This design was run with modified .lib files in place of the original ASAP7 PDK's. Gate delays, capacitances and power were changed (see the excerpt below), so these are not the results of the original ASAP7. The PDK's .lef, .gds and wire RC files are unchanged.

**src/rtl/hlsm_mul_array_ref.sv**
```systemverilog
// Reference model of CHANNELS signed multiplier lanes (optionally multiply-accumulate)
// behind a Start/Busy/Done handshake with a fixed, parameterised latency.
module hlsm_mul_array_ref #(
    parameter int WIDTH    = 16,
    parameter int CHANNELS = 4,
    parameter int LATENCY  = 4,
    parameter int MODE     = 0
) (
    input  logic                         Clk,
    input  logic                         Rst,
    input  logic                         Start,
    input  logic                         Clr,
    input  logic [CHANNELS*WIDTH-1:0]    A,
    input  logic [CHANNELS*WIDTH-1:0]    B,
    output logic [CHANNELS*WIDTH-1:0]    Y,
    output logic                         Busy,
    output logic                         Done
);

    localparam int CW = $clog2(LATENCY + 1);

    typedef enum logic [1:0] {IDLE = 2'd0, RUN = 2'd1, DONE = 2'd2} state_t;

    state_t                  state;
    logic [CW-1:0]           cnt;
    logic                    accept;
    logic signed [WIDTH-1:0] a_p0 [CHANNELS];
    logic signed [WIDTH-1:0] b_p0 [CHANNELS];
    logic signed [WIDTH-1:0] y_p1 [CHANNELS];

    // Full-precision product, low WIDTH bits kept: the sum wraps modulo 2^WIDTH.
    function automatic logic signed [WIDTH-1:0] wrap_mac(
        input logic signed [WIDTH-1:0] acc,
        input logic signed [WIDTH-1:0] a,
        input logic signed [WIDTH-1:0] b
    );
        logic signed [2*WIDTH-1:0] prod;
        prod = a * b;
        return acc + prod[WIDTH-1:0];
    endfunction

    assign accept = (state == IDLE) && Start;

    // Busy/Done are registered from the state, so the visible pulse trails DONE by one edge.
    always_ff @(posedge Clk or posedge Rst) begin
        if (Rst) begin
            state <= IDLE;
            cnt   <= '0;
            Busy  <= 1'b0;
            Done  <= 1'b0;
        end else begin
            Busy <= (state != IDLE);
            Done <= (state == DONE);
            case (state)
                IDLE: begin
                    if (Start) begin
                        cnt   <= CW'(LATENCY - 1);
                        state <= (LATENCY == 1) ? DONE : RUN;
                    end
                end
                RUN: begin
                    cnt <= cnt - CW'(1);
                    if (cnt == CW'(1))
                        state <= DONE;
                end
                DONE:    state <= IDLE;
                default: state <= IDLE;
            endcase
        end
    end

    // Stage p0: operand capture at accept; inputs are free to change afterwards.
    always_ff @(posedge Clk) begin
        if (accept) begin
            for (int n = 0; n < CHANNELS; n++) begin
                a_p0[n] <= A[n*WIDTH +: WIDTH];
                b_p0[n] <= B[n*WIDTH +: WIDTH];
            end
        end
    end

    // Stage p1: result register, written only on the edge that raises Done.
    always_ff @(posedge Clk or posedge Rst) begin
        if (Rst) begin
            for (int n = 0; n < CHANNELS; n++)
                y_p1[n] <= '0;
        end else if (state == DONE) begin
            for (int n = 0; n < CHANNELS; n++)
                y_p1[n] <= wrap_mac((MODE == 1) ? y_p1[n] : '0, a_p0[n], b_p0[n]);
        end else if ((state == IDLE) && Clr && (MODE == 1)) begin
            for (int n = 0; n < CHANNELS; n++)
                y_p1[n] <= '0;
        end
    end

    for (genvar g = 0; g < CHANNELS; g++) begin : g_pack
        assign Y[g*WIDTH +: WIDTH] = y_p1[g];
    end

endmodule
```
**config.mk**
```make
export PLATFORM = asap7
export DESIGN_NAME = hlsm_mul_array_ref
export DESIGN_NICKNAME = d
export VERILOG_FILES = /design/src/rtl/hlsm_mul_array_ref.sv
export SDC_FILE = /design/constraint.sdc
export NUM_CORES = 1
export LEC_CHECK = 0
export BUFFER_PORTS_ARGS = -buffer_cell BUFx2_ASAP7_75t_R
export CAP_MARGIN = 25
export CORE_UTILIZATION = 35
export CORNER = TC
export CTS_CLUSTER_DIAMETER = 25
export DETAILED_ROUTE_END_ITERATION = 8
export GPL_ROUTABILITY_DRIVEN = 0
export PLACE_DENSITY = 0.54
export SYNTH_ARGS = -nofsm -noshare
export SYNTH_HDL_FRONTEND = slang
export SYNTH_SLANG_ARGS = --single-unit
export TC_NLDM_LIB_FILES = /design/modified/asap7sc7p5t_AO_RVT_TT_nldm_211120.lib /design/modified/asap7sc7p5t_INVBUF_RVT_TT_nldm_220122.lib /design/modified/asap7sc7p5t_OA_RVT_TT_nldm_211120.lib /design/modified/asap7sc7p5t_SIMPLE_RVT_TT_nldm_211120.lib /design/modified/asap7sc7p5t_SEQ_RVT_TT_nldm_220123.lib
```
**constraint.sdc**
```tcl
# times in ps, capacitances in fF
create_clock -name Clk -period 890 [get_ports Clk]
set_input_delay 89 -clock Clk [delete_from_list [all_inputs] [get_ports Clk]]
set_output_delay 89 -clock Clk [all_outputs]
set_load 0.5 [all_outputs]
```
**asap7_excerpts/config.mk**
```make
# From asap7/config.mk (excerpt)
# The design's config.mk overrides what is set with ?=.
export DONT_USE_CELLS          = *x1p*_ASAP7* *xp*_ASAP7*
export DONT_USE_CELLS          += SDF* ICG*
export PLACE_DENSITY ?= 0.60
export MIN_ROUTING_LAYER       ?= M2
export MIN_CLK_ROUTING_LAYER   ?= M4
export MAX_ROUTING_LAYER       ?= M7
```
**asap7_excerpts/tech.lef**
```lef
# From asap7/lef/asap7_tech_1x_201209.lef (excerpt)
LAYER M1
  TYPE ROUTING ;
  DIRECTION VERTICAL ;
  PITCH 0.036 ;
  WIDTH 0.018 ;
END M1
LAYER M2
  TYPE ROUTING ;
  DIRECTION HORIZONTAL ;
  WIDTH 0.018 ;
  PITCH 0.045 0.036 ;
END M2
LAYER M3
  TYPE ROUTING ;
  DIRECTION VERTICAL ;
  PITCH 0.036 ;
  WIDTH 0.018 ;
END M3
LAYER M4
  TYPE ROUTING ;
  DIRECTION HORIZONTAL ;
  PITCH 0.048 ;
  WIDTH 0.024 ;
END M4
LAYER M5
  TYPE ROUTING ;
  DIRECTION VERTICAL ;
  PITCH 0.048 ;
  WIDTH 0.024 ;
END M5
LAYER M6
  TYPE ROUTING ;
  DIRECTION HORIZONTAL ;
  PITCH 0.064 ;
  WIDTH 0.032 ;
END M6
LAYER M7
  TYPE ROUTING ;
  DIRECTION VERTICAL ;
  PITCH 0.064 ;
  WIDTH 0.032 ;
  TYPE ROUTING ;
  DIRECTION VERTICAL ;
END M7
# From asap7/lef/asap7sc7p5t_28_R_1x_220121a.lef (excerpt)
SITE asap7sc7p5t
  CLASS CORE ;
  SIZE 0.054 BY 0.270 ;
END asap7sc7p5t
```
**asap7_excerpts/setRC.tcl**
```tcl
# From asap7/setRC.tcl (excerpt)
# kohm/um and fF/um, for estimates until the routed wires are extracted.
set_layer_rc -layer M2 -resistance 4.62311E-02 -capacitance 1.84542E-01
set_layer_rc -layer M3 -resistance 3.63251E-02 -capacitance 1.53955E-01
set_layer_rc -layer M4 -resistance 2.03083E-02 -capacitance 1.89434E-01
set_layer_rc -layer M5 -resistance 1.93005E-02 -capacitance 1.71593E-01
set_layer_rc -layer M6 -resistance 1.18619E-02 -capacitance 1.76146E-01
set_layer_rc -layer M7 -resistance 1.25311E-02 -capacitance 1.47030E-01
set_wire_rc -signal -resistance 3.23151E-02 -capacitance 1.73323E-01
set_wire_rc -clock -resistance 5.13971E-02 -capacitance 1.44549E-01
```
**asap7_excerpts/modified/cells.lib**
```liberty
/* Modified .lib (not the original ASAP7 values) */
/* An excerpt, not the whole library; the values are the modified ones that the flow read. Cells:
   for some kinds of gate, the type with the most instances after synthesis of the first run. Some
   cells of the worst setup path after layout of the first run are included. Some of that path's
   arcs have their delay table, with only the index points near the path's slews and loads. Where
   several tables fit an arc's edges, the slowest sets its delay; tables that set no delay on this
   path are left out. Further tables are examples, with their first few index points only. All files
   have the units and conditions of the first. Everything else is left out. */
/* /design/modified/asap7sc7p5t_AO_RVT_TT_nldm_211120.lib (modified) */
library (asap7sc7p5t_AO_RVT_TT_nldm_211120) {
  delay_model : table_lookup;
  capacitive_load_unit (1,ff);
  leakage_power_unit : "1pW";
  time_unit : "1ps";
  voltage_unit : "1V";
  nom_voltage : 0.7;
  lu_table_template (delay_template_7x7_x1) {
    variable_1 : input_net_transition;
    variable_2 : total_output_net_capacitance;
  }
  cell (AO21x1_ASAP7_75t_R) {
    area : 0.08748;
    leakage_power () {
      value : 225.679;
    }
    pin (Y) {
      direction : output;
      function : "(A1 * A2) + (B)";
      timing () {
        related_pin : "A1";
        timing_sense : positive_unate;
        timing_type : combinational;
        cell_rise (delay_template_7x7_x1) {
          index_1 ("5, 10, 20");
          index_2 ("0.72, 1.44, 2.88");
          values ( \
            "11.6117, 13.8907, 18.032", \
            "12.3832, 14.6612, 18.7987", \
            "13.8005, 16.0809, 20.2268" \
          );
        }
      }
    }
    pin (A1) {
      direction : input;
      capacitance : 0.511543;
      rise_capacitance : 0.511543;
      fall_capacitance : 0.503681;
    }
    pin (A2) {
      direction : input;
      capacitance : 0.524418;
      rise_capacitance : 0.524418;
      fall_capacitance : 0.524041;
    }
    pin (B) {
      direction : input;
      capacitance : 0.525078;
      rise_capacitance : 0.519349;
      fall_capacitance : 0.525078;
    }
  }
}
/* /design/modified/asap7sc7p5t_INVBUF_RVT_TT_nldm_220122.lib (modified) */
library (asap7sc7p5t_INVBUF_RVT_TT_nldm_211120) {
  lu_table_template (delay_template_7x7_x1) {
    variable_1 : input_net_transition;
    variable_2 : total_output_net_capacitance;
  }
  cell (BUFx2_ASAP7_75t_R) {
    area : 0.0729;
    leakage_power () {
      value : 364.257;
    }
    pin (Y) {
      direction : output;
      function : "A";
    }
    pin (A) {
      direction : input;
      capacitance : 0.577021;
      rise_capacitance : 0.577021;
      fall_capacitance : 0.576968;
    }
  }
  cell (BUFx3_ASAP7_75t_R) {
    area : 0.08748;
    pin (Y) {
      direction : output;
      function : "A";
      timing () {
        related_pin : "A";
        timing_sense : positive_unate;
        timing_type : combinational;
        cell_rise (delay_template_7x7_x1) {
          index_1 ("10, 20, 40");
          index_2 ("11.52, 23.04");
          values ( \
            "27.8138, 41.3319", \
            "30.5899, 44.1129", \
            "35.4006, 48.9093" \
          );
        }
      }
    }
    pin (A) {
      direction : input;
      capacitance : 0.679957;
      rise_capacitance : 0.679957;
      fall_capacitance : 0.679931;
    }
  }
  cell (INVx1_ASAP7_75t_R) {
    area : 0.04374;
    leakage_power () {
      value : 101.806;
    }
    pin (Y) {
      direction : output;
      function : "!A";
      timing () {
        related_pin : "A";
        timing_sense : negative_unate;
        timing_type : combinational;
        cell_rise (delay_template_7x7_x1) {
          index_1 ("20, 40, 80, 160");
          index_2 ("0.72, 1.44, 2.88");
          values ( \
            "7.76744, 10.23, 14.1803", \
            "10.5122, 13.8681, 18.9182", \
            "14.1261, 18.8426, 25.9563", \
            "19.1387, 25.6641, 35.5509" \
          );
        }
      }
    }
    pin (A) {
      direction : input;
      capacitance : 0.77491;
      rise_capacitance : 0.77491;
      fall_capacitance : 0.774559;
    }
  }
}
/* /design/modified/asap7sc7p5t_OA_RVT_TT_nldm_211120.lib (modified) */
library (asap7sc7p5t_OA_RVT_TT_nldm_211120) {
  lu_table_template (delay_template_7x7_x1) {
    variable_1 : input_net_transition;
    variable_2 : total_output_net_capacitance;
  }
  cell (OA21x2_ASAP7_75t_R) {
    area : 0.10206;
    leakage_power () {
      value : 460.559;
    }
    pin (Y) {
      direction : output;
      function : "(A1 * B) + (A2 * B)";
      timing () {
        related_pin : "B";
        timing_sense : positive_unate;
        timing_type : combinational;
        when : "(A1 * !A2)";
        cell_fall (delay_template_7x7_x1) {
          index_1 ("10, 20, 40");
          index_2 ("1.44, 2.88");
          values ( \
            "17.5875, 20.3933", \
            "20.969, 23.7749", \
            "26.6908, 29.6033" \
          );
        }
      }
    }
    pin (A1) {
      direction : input;
      capacitance : 0.64898;
      rise_capacitance : 0.64016;
      fall_capacitance : 0.64898;
    }
    pin (A2) {
      direction : input;
      capacitance : 0.684322;
      rise_capacitance : 0.683191;
      fall_capacitance : 0.684322;
    }
    pin (B) {
      direction : input;
      capacitance : 0.670005;
      rise_capacitance : 0.670005;
      fall_capacitance : 0.66118;
    }
  }
}
/* /design/modified/asap7sc7p5t_SIMPLE_RVT_TT_nldm_211120.lib (modified) */
library (asap7sc7p5t_SIMPLE_RVT_TT_nldm_211120) {
  lu_table_template (delay_template_7x7_x1) {
    variable_1 : input_net_transition;
    variable_2 : total_output_net_capacitance;
  }
  power_lut_template (power_template_7x7_x1) {
    variable_1 : input_transition_time;
    variable_2 : total_output_net_capacitance;
  }
  cell (AND2x2_ASAP7_75t_R) {
    area : 0.08748;
    leakage_power () {
      value : 253.138;
    }
    pin (Y) {
      direction : output;
      function : "(A * B)";
    }
    pin (A) {
      direction : input;
      capacitance : 0.405994;
      rise_capacitance : 0.405994;
      fall_capacitance : 0.394887;
    }
    pin (B) {
      direction : input;
      capacitance : 0.44211;
      rise_capacitance : 0.441861;
      fall_capacitance : 0.44211;
    }
  }
  cell (AND3x1_ASAP7_75t_R) {
    area : 0.08748;
    pin (Y) {
      direction : output;
      function : "(A * B * C)";
      timing () {
        related_pin : "C";
        timing_sense : positive_unate;
        timing_type : combinational;
        cell_rise (delay_template_7x7_x1) {
          index_1 ("20, 40");
          index_2 ("0.72, 1.44");
          values ( \
            "24.9944, 28.5776", \
            "27.7802, 31.4513" \
          );
        }
      }
    }
    pin (A) {
      direction : input;
      capacitance : 0.495394;
      rise_capacitance : 0.494846;
      fall_capacitance : 0.495394;
    }
    pin (B) {
      direction : input;
      capacitance : 0.464533;
      rise_capacitance : 0.464533;
      fall_capacitance : 0.454525;
    }
    pin (C) {
      direction : input;
      capacitance : 0.463924;
      rise_capacitance : 0.463924;
      fall_capacitance : 0.452993;
    }
  }
  cell (FAx1_ASAP7_75t_R) {
    area : 0.20412;
    leakage_power () {
      value : 318.284;
    }
    pin (CON) {
      direction : output;
      function : "(!A * !B) + (!A * !CI) + (!B * !CI)";
      timing () {
        related_pin : "CI";
        timing_sense : negative_unate;
        timing_type : combinational;
        when : "(!A * B)";
        cell_rise (delay_template_7x7_x1) {
          index_1 ("10, 20");
          index_2 ("1.44, 2.88");
          values ( \
            "31.3119, 45.1428", \
            "35.0692, 48.8812" \
          );
        }
      }
      internal_power () {
        related_pin : "CI";
        when : "(!A * B)";
        rise_power (power_template_7x7_x1) {
          index_1 ("5, 10");
          index_2 ("0.72, 1.44, 2.88");
          values ( \
            "0.246471, 0.247428, 0.248335", \
            "0.244728, 0.24557, 0.246685" \
          );
        }
      }
    }
    pin (SN) {
      direction : output;
      function : "(A * B * !CI) + (A * !B * CI) + (!A * B * CI) + (!A * !B * !CI)";
    }
    pin (A) {
      direction : input;
      capacitance : 2.0462;
      rise_capacitance : 2.04208;
      fall_capacitance : 2.0462;
    }
    pin (B) {
      direction : input;
      capacitance : 2.23632;
      rise_capacitance : 2.23536;
      fall_capacitance : 2.23632;
    }
    pin (CI) {
      direction : input;
      capacitance : 1.6738;
      rise_capacitance : 1.67138;
      fall_capacitance : 1.6738;
    }
  }
  cell (NAND2x1_ASAP7_75t_R) {
    area : 0.08748;
    leakage_power () {
      value : 179.734;
    }
    pin (Y) {
      direction : output;
      function : "(!A) + (!B)";
      timing () {
        related_pin : "A";
        timing_sense : negative_unate;
        timing_type : combinational;
        cell_rise (delay_template_7x7_x1) {
          index_1 ("5, 10, 20");
          index_2 ("0.72, 1.44, 2.88");
          values ( \
            "13.2827, 17.0769, 24.4772", \
            "15.4784, 19.3971, 26.7727", \
            "20.1609, 24.0058, 31.4728" \
          );
        }
      }
    }
    pin (A) {
      direction : input;
      capacitance : 0.970379;
      rise_capacitance : 0.970379;
      fall_capacitance : 0.934892;
    }
    pin (B) {
      direction : input;
      capacitance : 0.970524;
      rise_capacitance : 0.969066;
      fall_capacitance : 0.970524;
    }
  }
  cell (NOR2x1_ASAP7_75t_R) {
    area : 0.08748;
    leakage_power () {
      value : 191.206;
    }
    pin (Y) {
      direction : output;
      function : "(!A * !B)";
      timing () {
        related_pin : "B";
        timing_sense : negative_unate;
        timing_type : combinational;
        cell_fall (delay_template_7x7_x1) {
          index_1 ("40, 80, 160");
          index_2 ("1.44, 2.88");
          values ( \
            "19.7701, 26.4663", \
            "26.2201, 35.4554", \
            "35.1999, 47.7646" \
          );
        }
      }
      internal_power () {
        related_pin : "B";
        rise_power (power_template_7x7_x1) {
          index_1 ("5, 10, 20");
          index_2 ("0.72, 1.44");
          values ( \
            "0.28282, 0.288363", \
            "0.273854, 0.282383", \
            "0.267697, 0.272242" \
          );
        }
      }
    }
    pin (A) {
      direction : input;
      capacitance : 0.851156;
      rise_capacitance : 0.819182;
      fall_capacitance : 0.851156;
    }
    pin (B) {
      direction : input;
      capacitance : 0.864603;
      rise_capacitance : 0.864603;
      fall_capacitance : 0.862503;
    }
  }
  cell (OR2x2_ASAP7_75t_R) {
    area : 0.08748;
    leakage_power () {
      value : 404;
    }
    pin (Y) {
      direction : output;
      function : "(A) + (B)";
    }
    pin (A) {
      direction : input;
      capacitance : 0.450978;
      rise_capacitance : 0.440958;
      fall_capacitance : 0.450978;
    }
    pin (B) {
      direction : input;
      capacitance : 0.46348;
      rise_capacitance : 0.46348;
      fall_capacitance : 0.462408;
    }
  }
  cell (OR3x1_ASAP7_75t_R) {
    area : 0.08748;
    pin (Y) {
      direction : output;
      function : "(A) + (B) + (C)";
      timing () {
        related_pin : "C";
        timing_sense : positive_unate;
        timing_type : combinational;
        cell_fall (delay_template_7x7_x1) {
          index_1 ("5, 10, 20");
          index_2 ("1.44, 2.88");
          values ( \
            "21.1289, 25.1098", \
            "21.8894, 25.8761", \
            "23.2854, 27.2555" \
          );
        }
      }
    }
    pin (A) {
      direction : input;
      capacitance : 0.526443;
      rise_capacitance : 0.526443;
      fall_capacitance : 0.524577;
    }
    pin (B) {
      direction : input;
      capacitance : 0.492225;
      rise_capacitance : 0.482151;
      fall_capacitance : 0.492225;
    }
    pin (C) {
      direction : input;
      capacitance : 0.49248;
      rise_capacitance : 0.481466;
      fall_capacitance : 0.49248;
    }
  }
  cell (TIEHIx1_ASAP7_75t_R) {
    area : 0.04374;
    leakage_power () {
      value : 2.18331;
    }
    pin (H) {
      direction : output;
      function : "1";
    }
  }
  cell (XNOR2x2_ASAP7_75t_R) {
    area : 0.16038;
    leakage_power () {
      value : 307.498;
    }
    pin (Y) {
      direction : output;
      function : "(A * B) + (!A * !B)";
    }
    pin (A) {
      direction : input;
      capacitance : 1.00183;
      rise_capacitance : 0.997445;
      fall_capacitance : 1.00183;
    }
    pin (B) {
      direction : input;
      capacitance : 0.968558;
      rise_capacitance : 0.968558;
      fall_capacitance : 0.860843;
    }
  }
  cell (XOR2x2_ASAP7_75t_R) {
    area : 0.16038;
    pin (Y) {
      direction : output;
      function : "(A * !B) + (!A * B)";
      timing () {
        related_pin : "A";
        timing_sense : negative_unate;
        timing_type : combinational;
        when : "B";
        cell_rise (delay_template_7x7_x1) {
          index_1 ("10, 20, 40");
          index_2 ("1.44, 2.88");
          values ( \
            "25.3486, 28.2022", \
            "27.7906, 30.6138", \
            "31.6766, 34.5281" \
          );
        }
      }
    }
    pin (A) {
      direction : input;
      capacitance : 0.948462;
      rise_capacitance : 0.864321;
      fall_capacitance : 0.948462;
    }
    pin (B) {
      direction : input;
      capacitance : 1.00119;
      rise_capacitance : 1.00119;
      fall_capacitance : 0.993267;
    }
  }
}
/* /design/modified/asap7sc7p5t_SEQ_RVT_TT_nldm_220123.lib (modified) */
library (asap7sc7p5t_SEQ_RVT_TT_nldm_220123) {
  lu_table_template (delay_template_7x7) {
    variable_1 : input_net_transition;
    variable_2 : total_output_net_capacitance;
  }
  power_lut_template (passive_power_template_7x1) {
    variable_1 : input_transition_time;
  }
  cell (DFFHQNx1_ASAP7_75t_R) {
    area : 0.2916;
    leakage_power () {
      value : 505.421;
    }
    pin (QN) {
      direction : output;
      function : "IQN";
      timing () {
        related_pin : "CLK";
        timing_sense : non_unate;
        timing_type : rising_edge;
        cell_rise (delay_template_7x7) {
          index_1 ("10, 20");
          index_2 ("0.72, 1.44, 2.88, 5.76");
          values ( \
            "49.5835, 54.5595, 62.6564, 76.2283", \
            "52.907, 57.8844, 65.9803, 79.5534" \
          );
        }
      }
    }
    pin (CLK) {
      direction : input;
      capacitance : 0.602915;
      rise_capacitance : 0.602573;
      fall_capacitance : 0.602915;
      internal_power () {
        when : "(!D * !QN)";
        fall_power (passive_power_template_7x1) {
          index_1 ("5, 10");
          values ( \
            "0.45907, 0.456324" \
          );
        }
      }
    }
    pin (D) {
      direction : input;
      capacitance : 0.709704;
      rise_capacitance : 0.709704;
      fall_capacitance : 0.705747;
    }
    ff (IQN,IQNN) {
      clocked_on : "CLK";
      next_state : "!D";
    }
  }
}
```
Results with the modified .lib:
The excerpt's cells in the synthesized netlist of the first run:

Instances and area
* NOR2x1: count 605, area of all instances 52.925 µm²
* INVx1: count 532, area of all instances 23.270 µm²
* FAx1: count 308, area of all instances 62.869 µm²
* XNOR2x2: count 224, area of all instances 35.925 µm²
* AO21x1: count 178, area of all instances 15.571 µm²
* BUFx2: count 168, area of all instances 12.247 µm²
* DFFHQNx1: count 128, area of all instances 37.325 µm²
* OR2x2: count 110, area of all instances 9.623 µm²
* XOR2x2: count 106, area of all instances 17.000 µm²
* OA21x2: count 101, area of all instances 10.308 µm²
* OR3x1: count 80, area of all instances 6.998 µm²
* AND2x2: count 62, area of all instances 5.424 µm²
* NAND2x1: count 34, area of all instances 2.974 µm²
* AND3x1: count 20, area of all instances 1.750 µm²
* TIEHIx1: count 1, area of all instances 0.044 µm²
* types not in the excerpt (21): count 244, area of all instances 49.572 µm²
* all cells: count 2901, area of all instances 343.826 µm²

Slew, load and delay along the final worst setup path of the first run:

Loads are pin plus wire capacitance. Wire resistance can move a delay away from a plain table lookup.

* path kind: register -> register
* launch clock arrival: 78.6 ps

Arc by arc
* DFFHQNx1: timing arc CLK to QN, edges rise to rise, wire delay to the input 0.0 ps, slew at the input 19.0 ps, load capacitance 1.73 fF, cell delay 59.2 ps, arrival at the output 137.8 ps
* BUFx3: timing arc A to Y, edges rise to rise, wire delay to the input 0.1 ps, slew at the input 27.9 ps, load capacitance 18.94 fF, cell delay 39.1 ps, arrival at the output 176.9 ps
* NOR2x1: timing arc B to Y, edges rise to fall, wire delay to the input 1.0 ps, slew at the input 56.9 ps, load capacitance 2.38 fF, cell delay 27.5 ps, arrival at the output 205.4 ps
* XOR2x2: timing arc A to Y, edges fall to rise, wire delay to the input 0.1 ps, slew at the input 30.2 ps, load capacitance 1.09 fF, cell delay 29.1 ps, arrival at the output 234.6 ps
* XNOR2x2: timing arc B to Y, edges rise to fall, wire delay to the input 0.1 ps, slew at the input 8.6 ps, load capacitance 2.03 fF, cell delay 27.4 ps, arrival at the output 262.1 ps
* OR3x1: timing arc C to Y, edges fall to fall, wire delay to the input 0.3 ps, slew at the input 10.8 ps, load capacitance 2.00 fF, cell delay 23.5 ps, arrival at the output 285.9 ps
* XOR2x2: timing arc B to Y, edges fall to fall, wire delay to the input 0.1 ps, slew at the input 14.2 ps, load capacitance 1.87 fF, cell delay 22.3 ps, arrival at the output 308.3 ps
* FAx1: timing arc CI to CON, edges fall to rise, wire delay to the input 0.2 ps, slew at the input 10.2 ps, load capacitance 1.92 fF, cell delay 35.9 ps, arrival at the output 344.4 ps
* FAx1: timing arc CON to SN, edges rise to fall, wire delay to the input 0.0 ps, slew at the input 63.1 ps, load capacitance 0.81 fF, cell delay 26.9 ps, arrival at the output 371.3 ps
* INVx1: timing arc A to Y, edges fall to rise, wire delay to the input 0.1 ps, slew at the input 35.2 ps, load capacitance 2.29 fF, cell delay 15.7 ps, arrival at the output 387.1 ps
* FAx1: timing arc B to SN, edges rise to fall, wire delay to the input 0.1 ps, slew at the input 19.3 ps, load capacitance 3.09 fF, cell delay 103.2 ps, arrival at the output 490.5 ps
* INVx1: timing arc A to Y, edges fall to rise, wire delay to the input 0.2 ps, slew at the input 113.0 ps, load capacitance 1.34 fF, cell delay 20.9 ps, arrival at the output 511.5 ps
* MAJx2: timing arc B to Y, edges rise to rise, wire delay to the input 0.1 ps, slew at the input 24.5 ps, load capacitance 1.16 fF, cell delay 35.8 ps, arrival at the output 547.3 ps
* MAJx2: timing arc C to Y, edges rise to rise, wire delay to the input 0.1 ps, slew at the input 13.8 ps, load capacitance 1.85 fF, cell delay 31.8 ps, arrival at the output 579.2 ps
* FAx1: timing arc CI to CON, edges rise to fall, wire delay to the input 0.2 ps, slew at the input 17.6 ps, load capacitance 2.21 fF, cell delay 32.6 ps, arrival at the output 612.0 ps
* INVx1: timing arc A to Y, edges fall to rise, wire delay to the input 0.2 ps, slew at the input 48.7 ps, load capacitance 1.73 fF, cell delay 16.0 ps, arrival at the output 628.1 ps
* FAx1: timing arc CI to CON, edges rise to fall, wire delay to the input 0.1 ps, slew at the input 18.7 ps, load capacitance 2.56 fF, cell delay 35.5 ps, arrival at the output 663.7 ps
* MAJx2: timing arc B to Y, edges fall to fall, wire delay to the input 0.2 ps, slew at the input 54.4 ps, load capacitance 1.28 fF, cell delay 51.2 ps, arrival at the output 715.2 ps
* MAJx2: timing arc C to Y, edges fall to fall, wire delay to the input 0.1 ps, slew at the input 15.4 ps, load capacitance 2.25 fF, cell delay 39.0 ps, arrival at the output 754.3 ps
* MAJx2: timing arc C to Y, edges fall to fall, wire delay to the input 0.2 ps, slew at the input 19.6 ps, load capacitance 1.19 fF, cell delay 37.3 ps, arrival at the output 791.8 ps
* MAJx2: timing arc C to Y, edges fall to fall, wire delay to the input 0.1 ps, slew at the input 17.3 ps, load capacitance 1.83 fF, cell delay 38.4 ps, arrival at the output 830.4 ps
* OA21x2: timing arc B to Y, edges fall to fall, wire delay to the input 0.1 ps, slew at the input 19.7 ps, load capacitance 1.22 fF, cell delay 20.4 ps, arrival at the output 850.9 ps
* OAI22x1: timing arc B1 to Y, edges fall to rise, wire delay to the input 0.1 ps, slew at the input 12.1 ps, load capacitance 1.72 fF, cell delay 16.9 ps, arrival at the output 867.9 ps
* AND3x1: timing arc C to Y, edges rise to rise, wire delay to the input 0.1 ps, slew at the input 34.0 ps, load capacitance 1.06 fF, cell delay 28.6 ps, arrival at the output 896.7 ps
* OA31x2: timing arc A2 to Y, edges rise to rise, wire delay to the input 0.0 ps, slew at the input 15.3 ps, load capacitance 0.75 fF, cell delay 25.5 ps, arrival at the output 922.2 ps

* arrival time: 922.2 ps
* data required time: 948.8 ps
* slack: 26.5 ps

Results with the modified .lib:
==> impl_metrics.csv, run 1 <==
group,metric,value,unit
status,status,"complete, no violations",
finish,area_delta_synth_final,10.4,%
floorplanning,initial_core_util,35.4,%
cts,cts_hold_buf,0,
worst_setup_path,worst_path_largest_cell_delay,103,ps
timing,worst_slew_pin_slew,201,ps
grt,grt_pass1_wl,11300,um
worst_setup_path,reg2regPathDepth,23,
worst_setup_path,r2r_start,"a_p0[1][2]",
worst_setup_path,r2r_end,"Y[31]",
cts,clk_pin_slew,19,ps
timing,fmax,1160,MHz
timing,report.final.slew_viol_count,0,
synthesis,yosys.area_share.simple,24.4,%
detailed_routing,antenna_left,0,
synthesis,synth-compound-area-share,10.0,%
detailed_routing,dr.pass1.iters,4,
synthesis,yosysWarningCount,1,
synthesis,synthFlopType,"DFFHQNx1",
timing,final-hold-violation-count,0,
worst_setup_path,worst-path-buf-inv,4,
floorplanning,core_region_area,971,um^2
detailed_routing,drt_first_iter_violations,434,
min_path,hold_path_depth,2,
cts,cts.htree.levels,4,
synthesis,synth_xor_area_share,15.5,%
finish,final_cell_mix,"605 x NOR2x1, 530 x INVx1, 308 x FAx1",
cts,cts_made_buffers,17,
synthesis,ys_seq_area_share,18.7,%
cts,cts_tree,"done",
floorplanning,pin_count,198,
synthesis,synth_comb_area_leader,"simple AND/OR/NAND/NOR gates",
worst_setup_path,worst-setup-path-type,"flip-flop to flip-flop",
detailed_routing,dr_total_vias,22200,
cts,clk_latency,83,ps
finish,finish.instance_area,380,um^2
worst_setup_path,path_cells,"BUFx3 -> NOR2x1 -> XOR2x2 -> XNOR2x2 -> OR3x1 -> XOR2x2 -> FAx1 -> INVx1 -> FAx1 -> INVx1 -> MAJx2 -> MAJx2 -> FAx1 -> INVx1 -> FAx1 -> MAJx2 -> MAJx2 -> MAJx2 -> MAJx2 -> OA21x2 -> OAI22x1 -> AND3x1 -> OA31x2",
grt,grt-ovfl-total,0,
placement,place_area,367,um^2
timing,grt_setup_unrepaired,"yes",
finish,drive_gt1_share,33.6,%
floorplanning,die_w,33.3,um
timing,setup_violations,0,
finish,layout_commonest_cell,"NOR2x1",
grt,grt_use_total,8.06,%
worst_setup_path,cp_top_family,"adder cells",
finish,fin_nets,3599,
detailed_routing,wirelength,7240,um
worst_setup_path,critPathLaunchType,"flip-flop",
min_path,min_to,"b_p0[1][13]",
synthesis,synth_seq_cells,199,
floorplanning,rows,115,
worst_setup_path,critPathCaptureType,"flip-flop",
grt,grt_pass1_vias,21100,
worst_setup_path,worstPathArrival,922,ps
worst_setup_path,path_max_fanout,18,
timing,slew_headroom,37.1,%
synthesis,synth_adder_area_share,21.0,%
synthesis,synth.distinct_cells,36,
timing,finalSetupTns,0,ps
timing,fin_crit,863,ps
min_path,worstHoldStart,"B[29]",
worst_setup_path,cpMostUsedCell,"MAJx2",
cts,cts.sink_count,199,
detailed_routing,viasPerCell,6.40,
finish,num_antenna_cells,0,
placement,io_buffers,196,
detailed_routing,drc,0,
placement,hpwl,5890,um
flow_run,cap_violations,0,
worst_setup_path,ff2ff_setup_slack,27,ps
synthesis,synth_area,344,um^2
synthesis,postSynth.asyncResetShare,35.7,%
floorplanning,die_area,0.00111,mm^2
grt,grt_start_max_net_pins,91,
min_path,hp-class,"input port to flip-flop",
worst_setup_path,critical-path-slowest-cell,"FAx1",
timing,fin_skew,11.8,ps
cts,ctsLongestPathBuffers,2,
synthesis,postSynthCellCount,2901,
timing,fin_crit_sh,97.0,%
cts,cts-root-buf,"BUFx8",
worst_setup_path,critical_path_required,949,ps
floorplanning,die_h,33.3,um
synthesis,avgSynthCellArea,0.119,um^2
detailed_routing,wl_per_cell,2.09,um
-- worst max-delay path by stage --
stage          slack [ps]  depth (start not counted)  startpoint  endpoint
6_report               27                         23  a_p0[1][2]     Y[31]
5_1_grt               -10                         22  b_p0[1][1]     Y[31]
4_1_cts               0.5                         18  b_p0[0][2]     Y[15]
3_5_place_dp            1                         21  a_p0[1][4]     Y[31]
3_3_place_gp            4                         21  a_p0[1][4]     Y[31]
2_1_floorplan          -4                         21  a_p0[0][0]     Y[14]
-- kinds of logic after synthesis --
| kind of cell | Yosys count |
|---|---|
| AND/OR/NAND/NOR | 946 |
| buffers and inverters | 701 |
| adder cells (fa/ha/maj) | 378 |
| AO/OA/AOI/OAI | 343 |
| XOR/XNOR | 333 |
| flip-flops | 199 |
| other | 1 |
-- metal layers --
metal  track usage (%)  wire [um]
M7                   0          0
M2                19.8       3120
M6                   0          0
M5                1.25        111
M4                2.23        473
M3                16.1       3530
-- Yosys cell counts, drive strengths merged (2+ instances only) --
| master | n | area [um^2] |
|---|---|---|
| DFFHQN | 128 | 37.3 |
| AO22 | 4 | 0.525 |
| AND3 | 20 | 1.75 |
| BUF | 169 | 12.4 |
| OA211 | 10 | 1.17 |
| MAJ | 70 | 9.19 |
| OR4 | 15 | 1.53 |
| AND4 | 4 | 0.408 |
| NAND2 | 34 | 2.97 |
| NAND3 | 3 | 0.481 |
| OR2 | 110 | 9.62 |
| XOR2 | 106 | 17.0 |
| OAI22 | 3 | 0.437 |
| AO31 | 2 | 0.467 |
| XNOR2 | 227 | 36.5 |
| NOR3 | 6 | 0.962 |
| NOR2 | 605 | 52.9 |
| AOI211 | 3 | 0.525 |
| AOI21 | 6 | 0.700 |
| OA31 | 4 | 0.875 |
| OA21 | 101 | 10.3 |
| AOI22 | 3 | 0.437 |
| DFFASRHQN | 71 | 26.9 |
| AND2 | 62 | 5.42 |
| OR5 | 7 | 0.816 |
| FA | 308 | 62.9 |
| AO21 | 178 | 15.6 |
| OAI21 | 26 | 3.03 |
| OR3 | 80 | 7.00 |
| INV | 532 | 23.3 |
-- state kept, by name (all words and copies together) (netlist names) --
| register | count |
|---|---|
| Y | 64 |
| a_p0 | 64 |
| cnt | 3 |
| b_p0 | 64 |
| Busy | 1 |
| Done | 1 |
| state | 2 |
-- cell type report --
class                   instances  area [um^2]
clock buffers                  17         5.31
clock inverters                15         4.32
fillers                      5095          591
inverters                     532         23.3
multi-input cells            2000          244
flip-flops and latches        199         64.3
well taps                     288         8.40
tie cells                      71         3.11
repair buffers                338         27.1
-- metrics by stage --
step                      setup slack (ps)  util, %  hold WS (ps)  instances
after global routing                 -10.1     39.1          11.0       3460
after CTS                            0.455     38.9          11.0       3433
after floorplan                      -3.84        -          57.5       2971
after detailed placement              1.13     37.8          60.5       3393
final                                 26.5     39.1          17.6       3460
after global placement                4.27     37.8          59.7       3393
-- repair_timing --
action | CTS | global route
resized for setup | 0 | 2
setup buffers | 8 | 27
setup endpoints to repair | 4 | 9
pin swaps | 4 | 27
Power of run 1 is not shown: default switching activity piles up to over one toggle a cycle in this logic, so the estimate is an artifact.
==> run 2, diff against run 1 <==
--- a/config.mk
+++ b/config.mk
@@ -5,6 +5,7 @@
 export SDC_FILE = /design/constraint.sdc
 export NUM_CORES = 1
 export LEC_CHECK = 0
+export ABC_AREA = 1
 export BUFFER_PORTS_ARGS = -buffer_cell BUFx2_ASAP7_75t_R
 export CAP_MARGIN = 25
 export CORE_UTILIZATION = 35
@@ -12,7 +13,7 @@
 export CTS_CLUSTER_DIAMETER = 25
 export DETAILED_ROUTE_END_ITERATION = 8
 export GPL_ROUTABILITY_DRIVEN = 0
-export PLACE_DENSITY = 0.54
+export PLACE_DENSITY = 0.63
 export SYNTH_ARGS = -nofsm -noshare
 export SYNTH_HDL_FRONTEND = slang
 export SYNTH_SLANG_ARGS = --single-unit
Results with the modified .lib:
==> impl_metrics.csv, run 2 <==
group,metric,value,unit
synthesis,postSynthCellCount,2975,
synthesis,synth_top_cell_area_share,17.9,%
grt,grt_pass1_wl,11000,um
grt,grt_use_total,7.55,%
timing,fin_skew,12.0,ps
floorplanning,initial_core_util,35.5,%
grt,grt_pass1_vias,21100,
placement,pre_cts_ws,46.1,ps
floorplanning,die_area,0.00113,mm^2
timing,finalSetupTns,0,ps
finish,fin_nets,3633,
cts,ctsLongestPathBuffers,2,
synthesis,synth_seq_cells,199,
status,status,"complete, no violations",
detailed_routing,antenna_left,0,
detailed_routing,drt_first_iter_violations,412,
timing,fin_crit,847,ps
synthesis,synth_area,351,um^2
detailed_routing,wl_per_cell,1.95,um
floorplanning,die_h,33.7,um
worst_setup_path,ff2ff_setup_slack,43,ps
worst_setup_path,critical-path-slowest-cell,"FAx1",
worst_setup_path,r2r_start,"b_p0[2][3]",
detailed_routing,m2_length,2760,um
worst_setup_path,critical_path_required,947,ps
placement,io_buffers,196,
grt,grt-ovfl-total,0,
grt,grt_start_max_net_pins,95,
timing,final-hold-violation-count,0,
cts,cts_tree,"done",
worst_setup_path,critPathLaunchType,"flip-flop",
detailed_routing,route.m4.wl,457,um
detailed_routing,wirelength,6820,um
worst_setup_path,r2r_end,"Y[46]",
min_path,hp-class,"input port to flip-flop",
timing,fin_crit_sh,95.2,%
floorplanning,die_w,33.7,um
timing,worst_slew_pin_slew,294,ps
worst_setup_path,critPathCaptureType,"flip-flop",
min_path,hold_path_depth,3,
cts,cts_made_buffers,17,
cts,cts_hold_buf,0,
timing,setup_ws,42.9,ps
placement,hpwl,5800,um
worst_setup_path,worst-setup-path-type,"flip-flop to flip-flop",
cts,cts.sink_count,199,
worst_setup_path,path_cells,"BUFx3 -> NOR2x1 -> FAx1 -> INVx1 -> FAx1 -> OR3x1 -> INVx1 -> FAx1 -> INVx1 -> XOR2x2 -> FAx1 -> FAx1 -> NAND2x1 -> AO21x1 -> NOR2x1 -> OAI21x1 -> OR2x2 -> AO22x1 -> XOR2x2 -> AOI21x1 -> INVx1",
placement,place_area,372,um^2
finish,final_cell_mix,"630 x INVx1, 538 x NOR2x1, 308 x FAx1",
floorplanning,rows,116,
synthesis,ys_seq_area_share,18.3,%
detailed_routing,wl_m3,3440,um
synthesis,yosysMostFrequentCell,"INVx1",
floorplanning,pin_count,198,
worst_setup_path,path_max_fanout,7,
finish,layout_commonest_cell,"INVx1",
synthesis,synthTopCellsByArea,"FAx1 18%, NOR2x1 13%, XOR2x2 13%",
finish,area_delta_synth_final,8.71,%
detailed_routing,drc,0,
finish,num_antenna_cells,0,
synthesis,synth.distinct_cells,39,
min_path,worstHoldStart,"A[40]",
worst_setup_path,worst_path_largest_cell_delay,133,ps
synthesis,yosysWarningCount,1,
finish,final_util,38.6,%
cts,cts-root-buf,"BUFx8",
synthesis,yosys.area.top_type,"FAx1",
timing,slew_headroom,8.20,%
cts,postCtsSetupBuffers,0,
synthesis,synthFlopType,"DFFHQNx1",
timing,setup_violations,0,
detailed_routing,viasPerCell,6.19,
timing,grt_setup_unrepaired,"no",
timing,report.final.slew_viol_count,0,
floorplanning,core_region_area,989,um^2
cts,ctsResizeCount,0,
synthesis,postSynth.asyncResetShare,35.7,%
cts,clk_pin_slew,24,ps
cts,cts.htree.levels,4,
finish,drive_gt1_share,26.7,%
detailed_routing,dr_total_vias,21600,
timing,fmax,1180,MHz
worst_setup_path,cpMostUsedCell,"FAx1",
synthesis,avgSynthCellArea,0.118,um^2
cts,clk_latency,82,ps
synthesis,ys_top_cells_by_count,"631 x INVx1, 538 x NOR2x1, 308 x FAx1",
worst_setup_path,reg2regPathDepth,21,
min_path,min_to,"a_p0[2][8]",
flow_run,cap_violations,0,
finish,finish.instance_area,381,um^2
worst_setup_path,worstPathArrival,904,ps
detailed_routing,dr.pass1.iters,3,
[run 2: area by class of cell]
| type | count | area, um^2 |
|---|---|---|
| fillers | 4993 | 608 |
| multi-input cells | 1996 | 247 |
| flip-flops and latches | 199 | 64.2 |
| inverters | 636 | 27.9 |
| repair buffers | 272 | 21.3 |
| well taps | 291 | 8.49 |
| clock buffers | 17 | 5.31 |
| clock inverters | 15 | 3.85 |
| tie cells | 71 | 3.11 |
[run 2: cells by family after synthesis]
| group | count (synthesis) | synth area share [%] |
|---|---|---|
| compound gates | 339 | 11.0 |
| xor+xnor | 359 | 16.5 |
| fa+ha+maj | 310 | 18.0 |
| buf+inv | 779 | 11.2 |
| flops | 199 | 18.3 |
| other cells | 1 | 0.0125 |
| simple gates | 988 | 25.0 |
[run 2: per-stage QoR]
step                      hold WS (ps)  instances
after floorplan                   53.4       3045
after global placement            54.2       3465
after detailed placement          54.4       3465
after CTS                         22.4       3497
after global routing              22.6       3497
final                             30.0       3497
[run 2: worst max-delay path: cells and delay by family, from the launching register on]
| kind | cells | cell delay, ps |
|---|---|---|
| AND/OR/NAND/NOR | 5 | 104 |
| flip-flops | 1 | 85 |
| XOR/XNOR | 2 | 53 |
| adder cells (fa/ha/maj) | 5 | 436 |
| AO/OA/AOI/OAI | 4 | 58 |
| buffers and inverters | 5 | 82 |
[run 2: how the worst max path moves through the flow]
| stage | startpoint | endpoint | depth (start not counted) | slack, ps |
|---|---|---|---|---|
| 6_report | b_p0[2][3] | Y[46] | 21 | 43 |
| 3_3_place_gp | a_p0[2][2] | Y[46] | 20 | 51 |
| 4_1_cts | b_p0[2][3] | Y[46] | 21 | 40 |
| 3_5_place_dp | a_p0[2][2] | Y[47] | 21 | 46 |
| 5_1_grt | b_p0[0][1] | Y[15] | 20 | 3 |
| 2_1_floorplan | b_p0[2][1] | Y[46] | 21 | 113 |
[run 2: per-layer routing]
| metal | track usage (%) | share of wire [%] |
|---|---|---|
| M7 | 0 | 0 |
| M6 | 0 | 0 |
| M5 | 1.79 | 2.5 |
| M4 | 1.67 | 6.7 |
| M3 | 15.4 | 50 |
| M2 | 17.9 | 40 |
Power of run 2 is left out for the same reason.
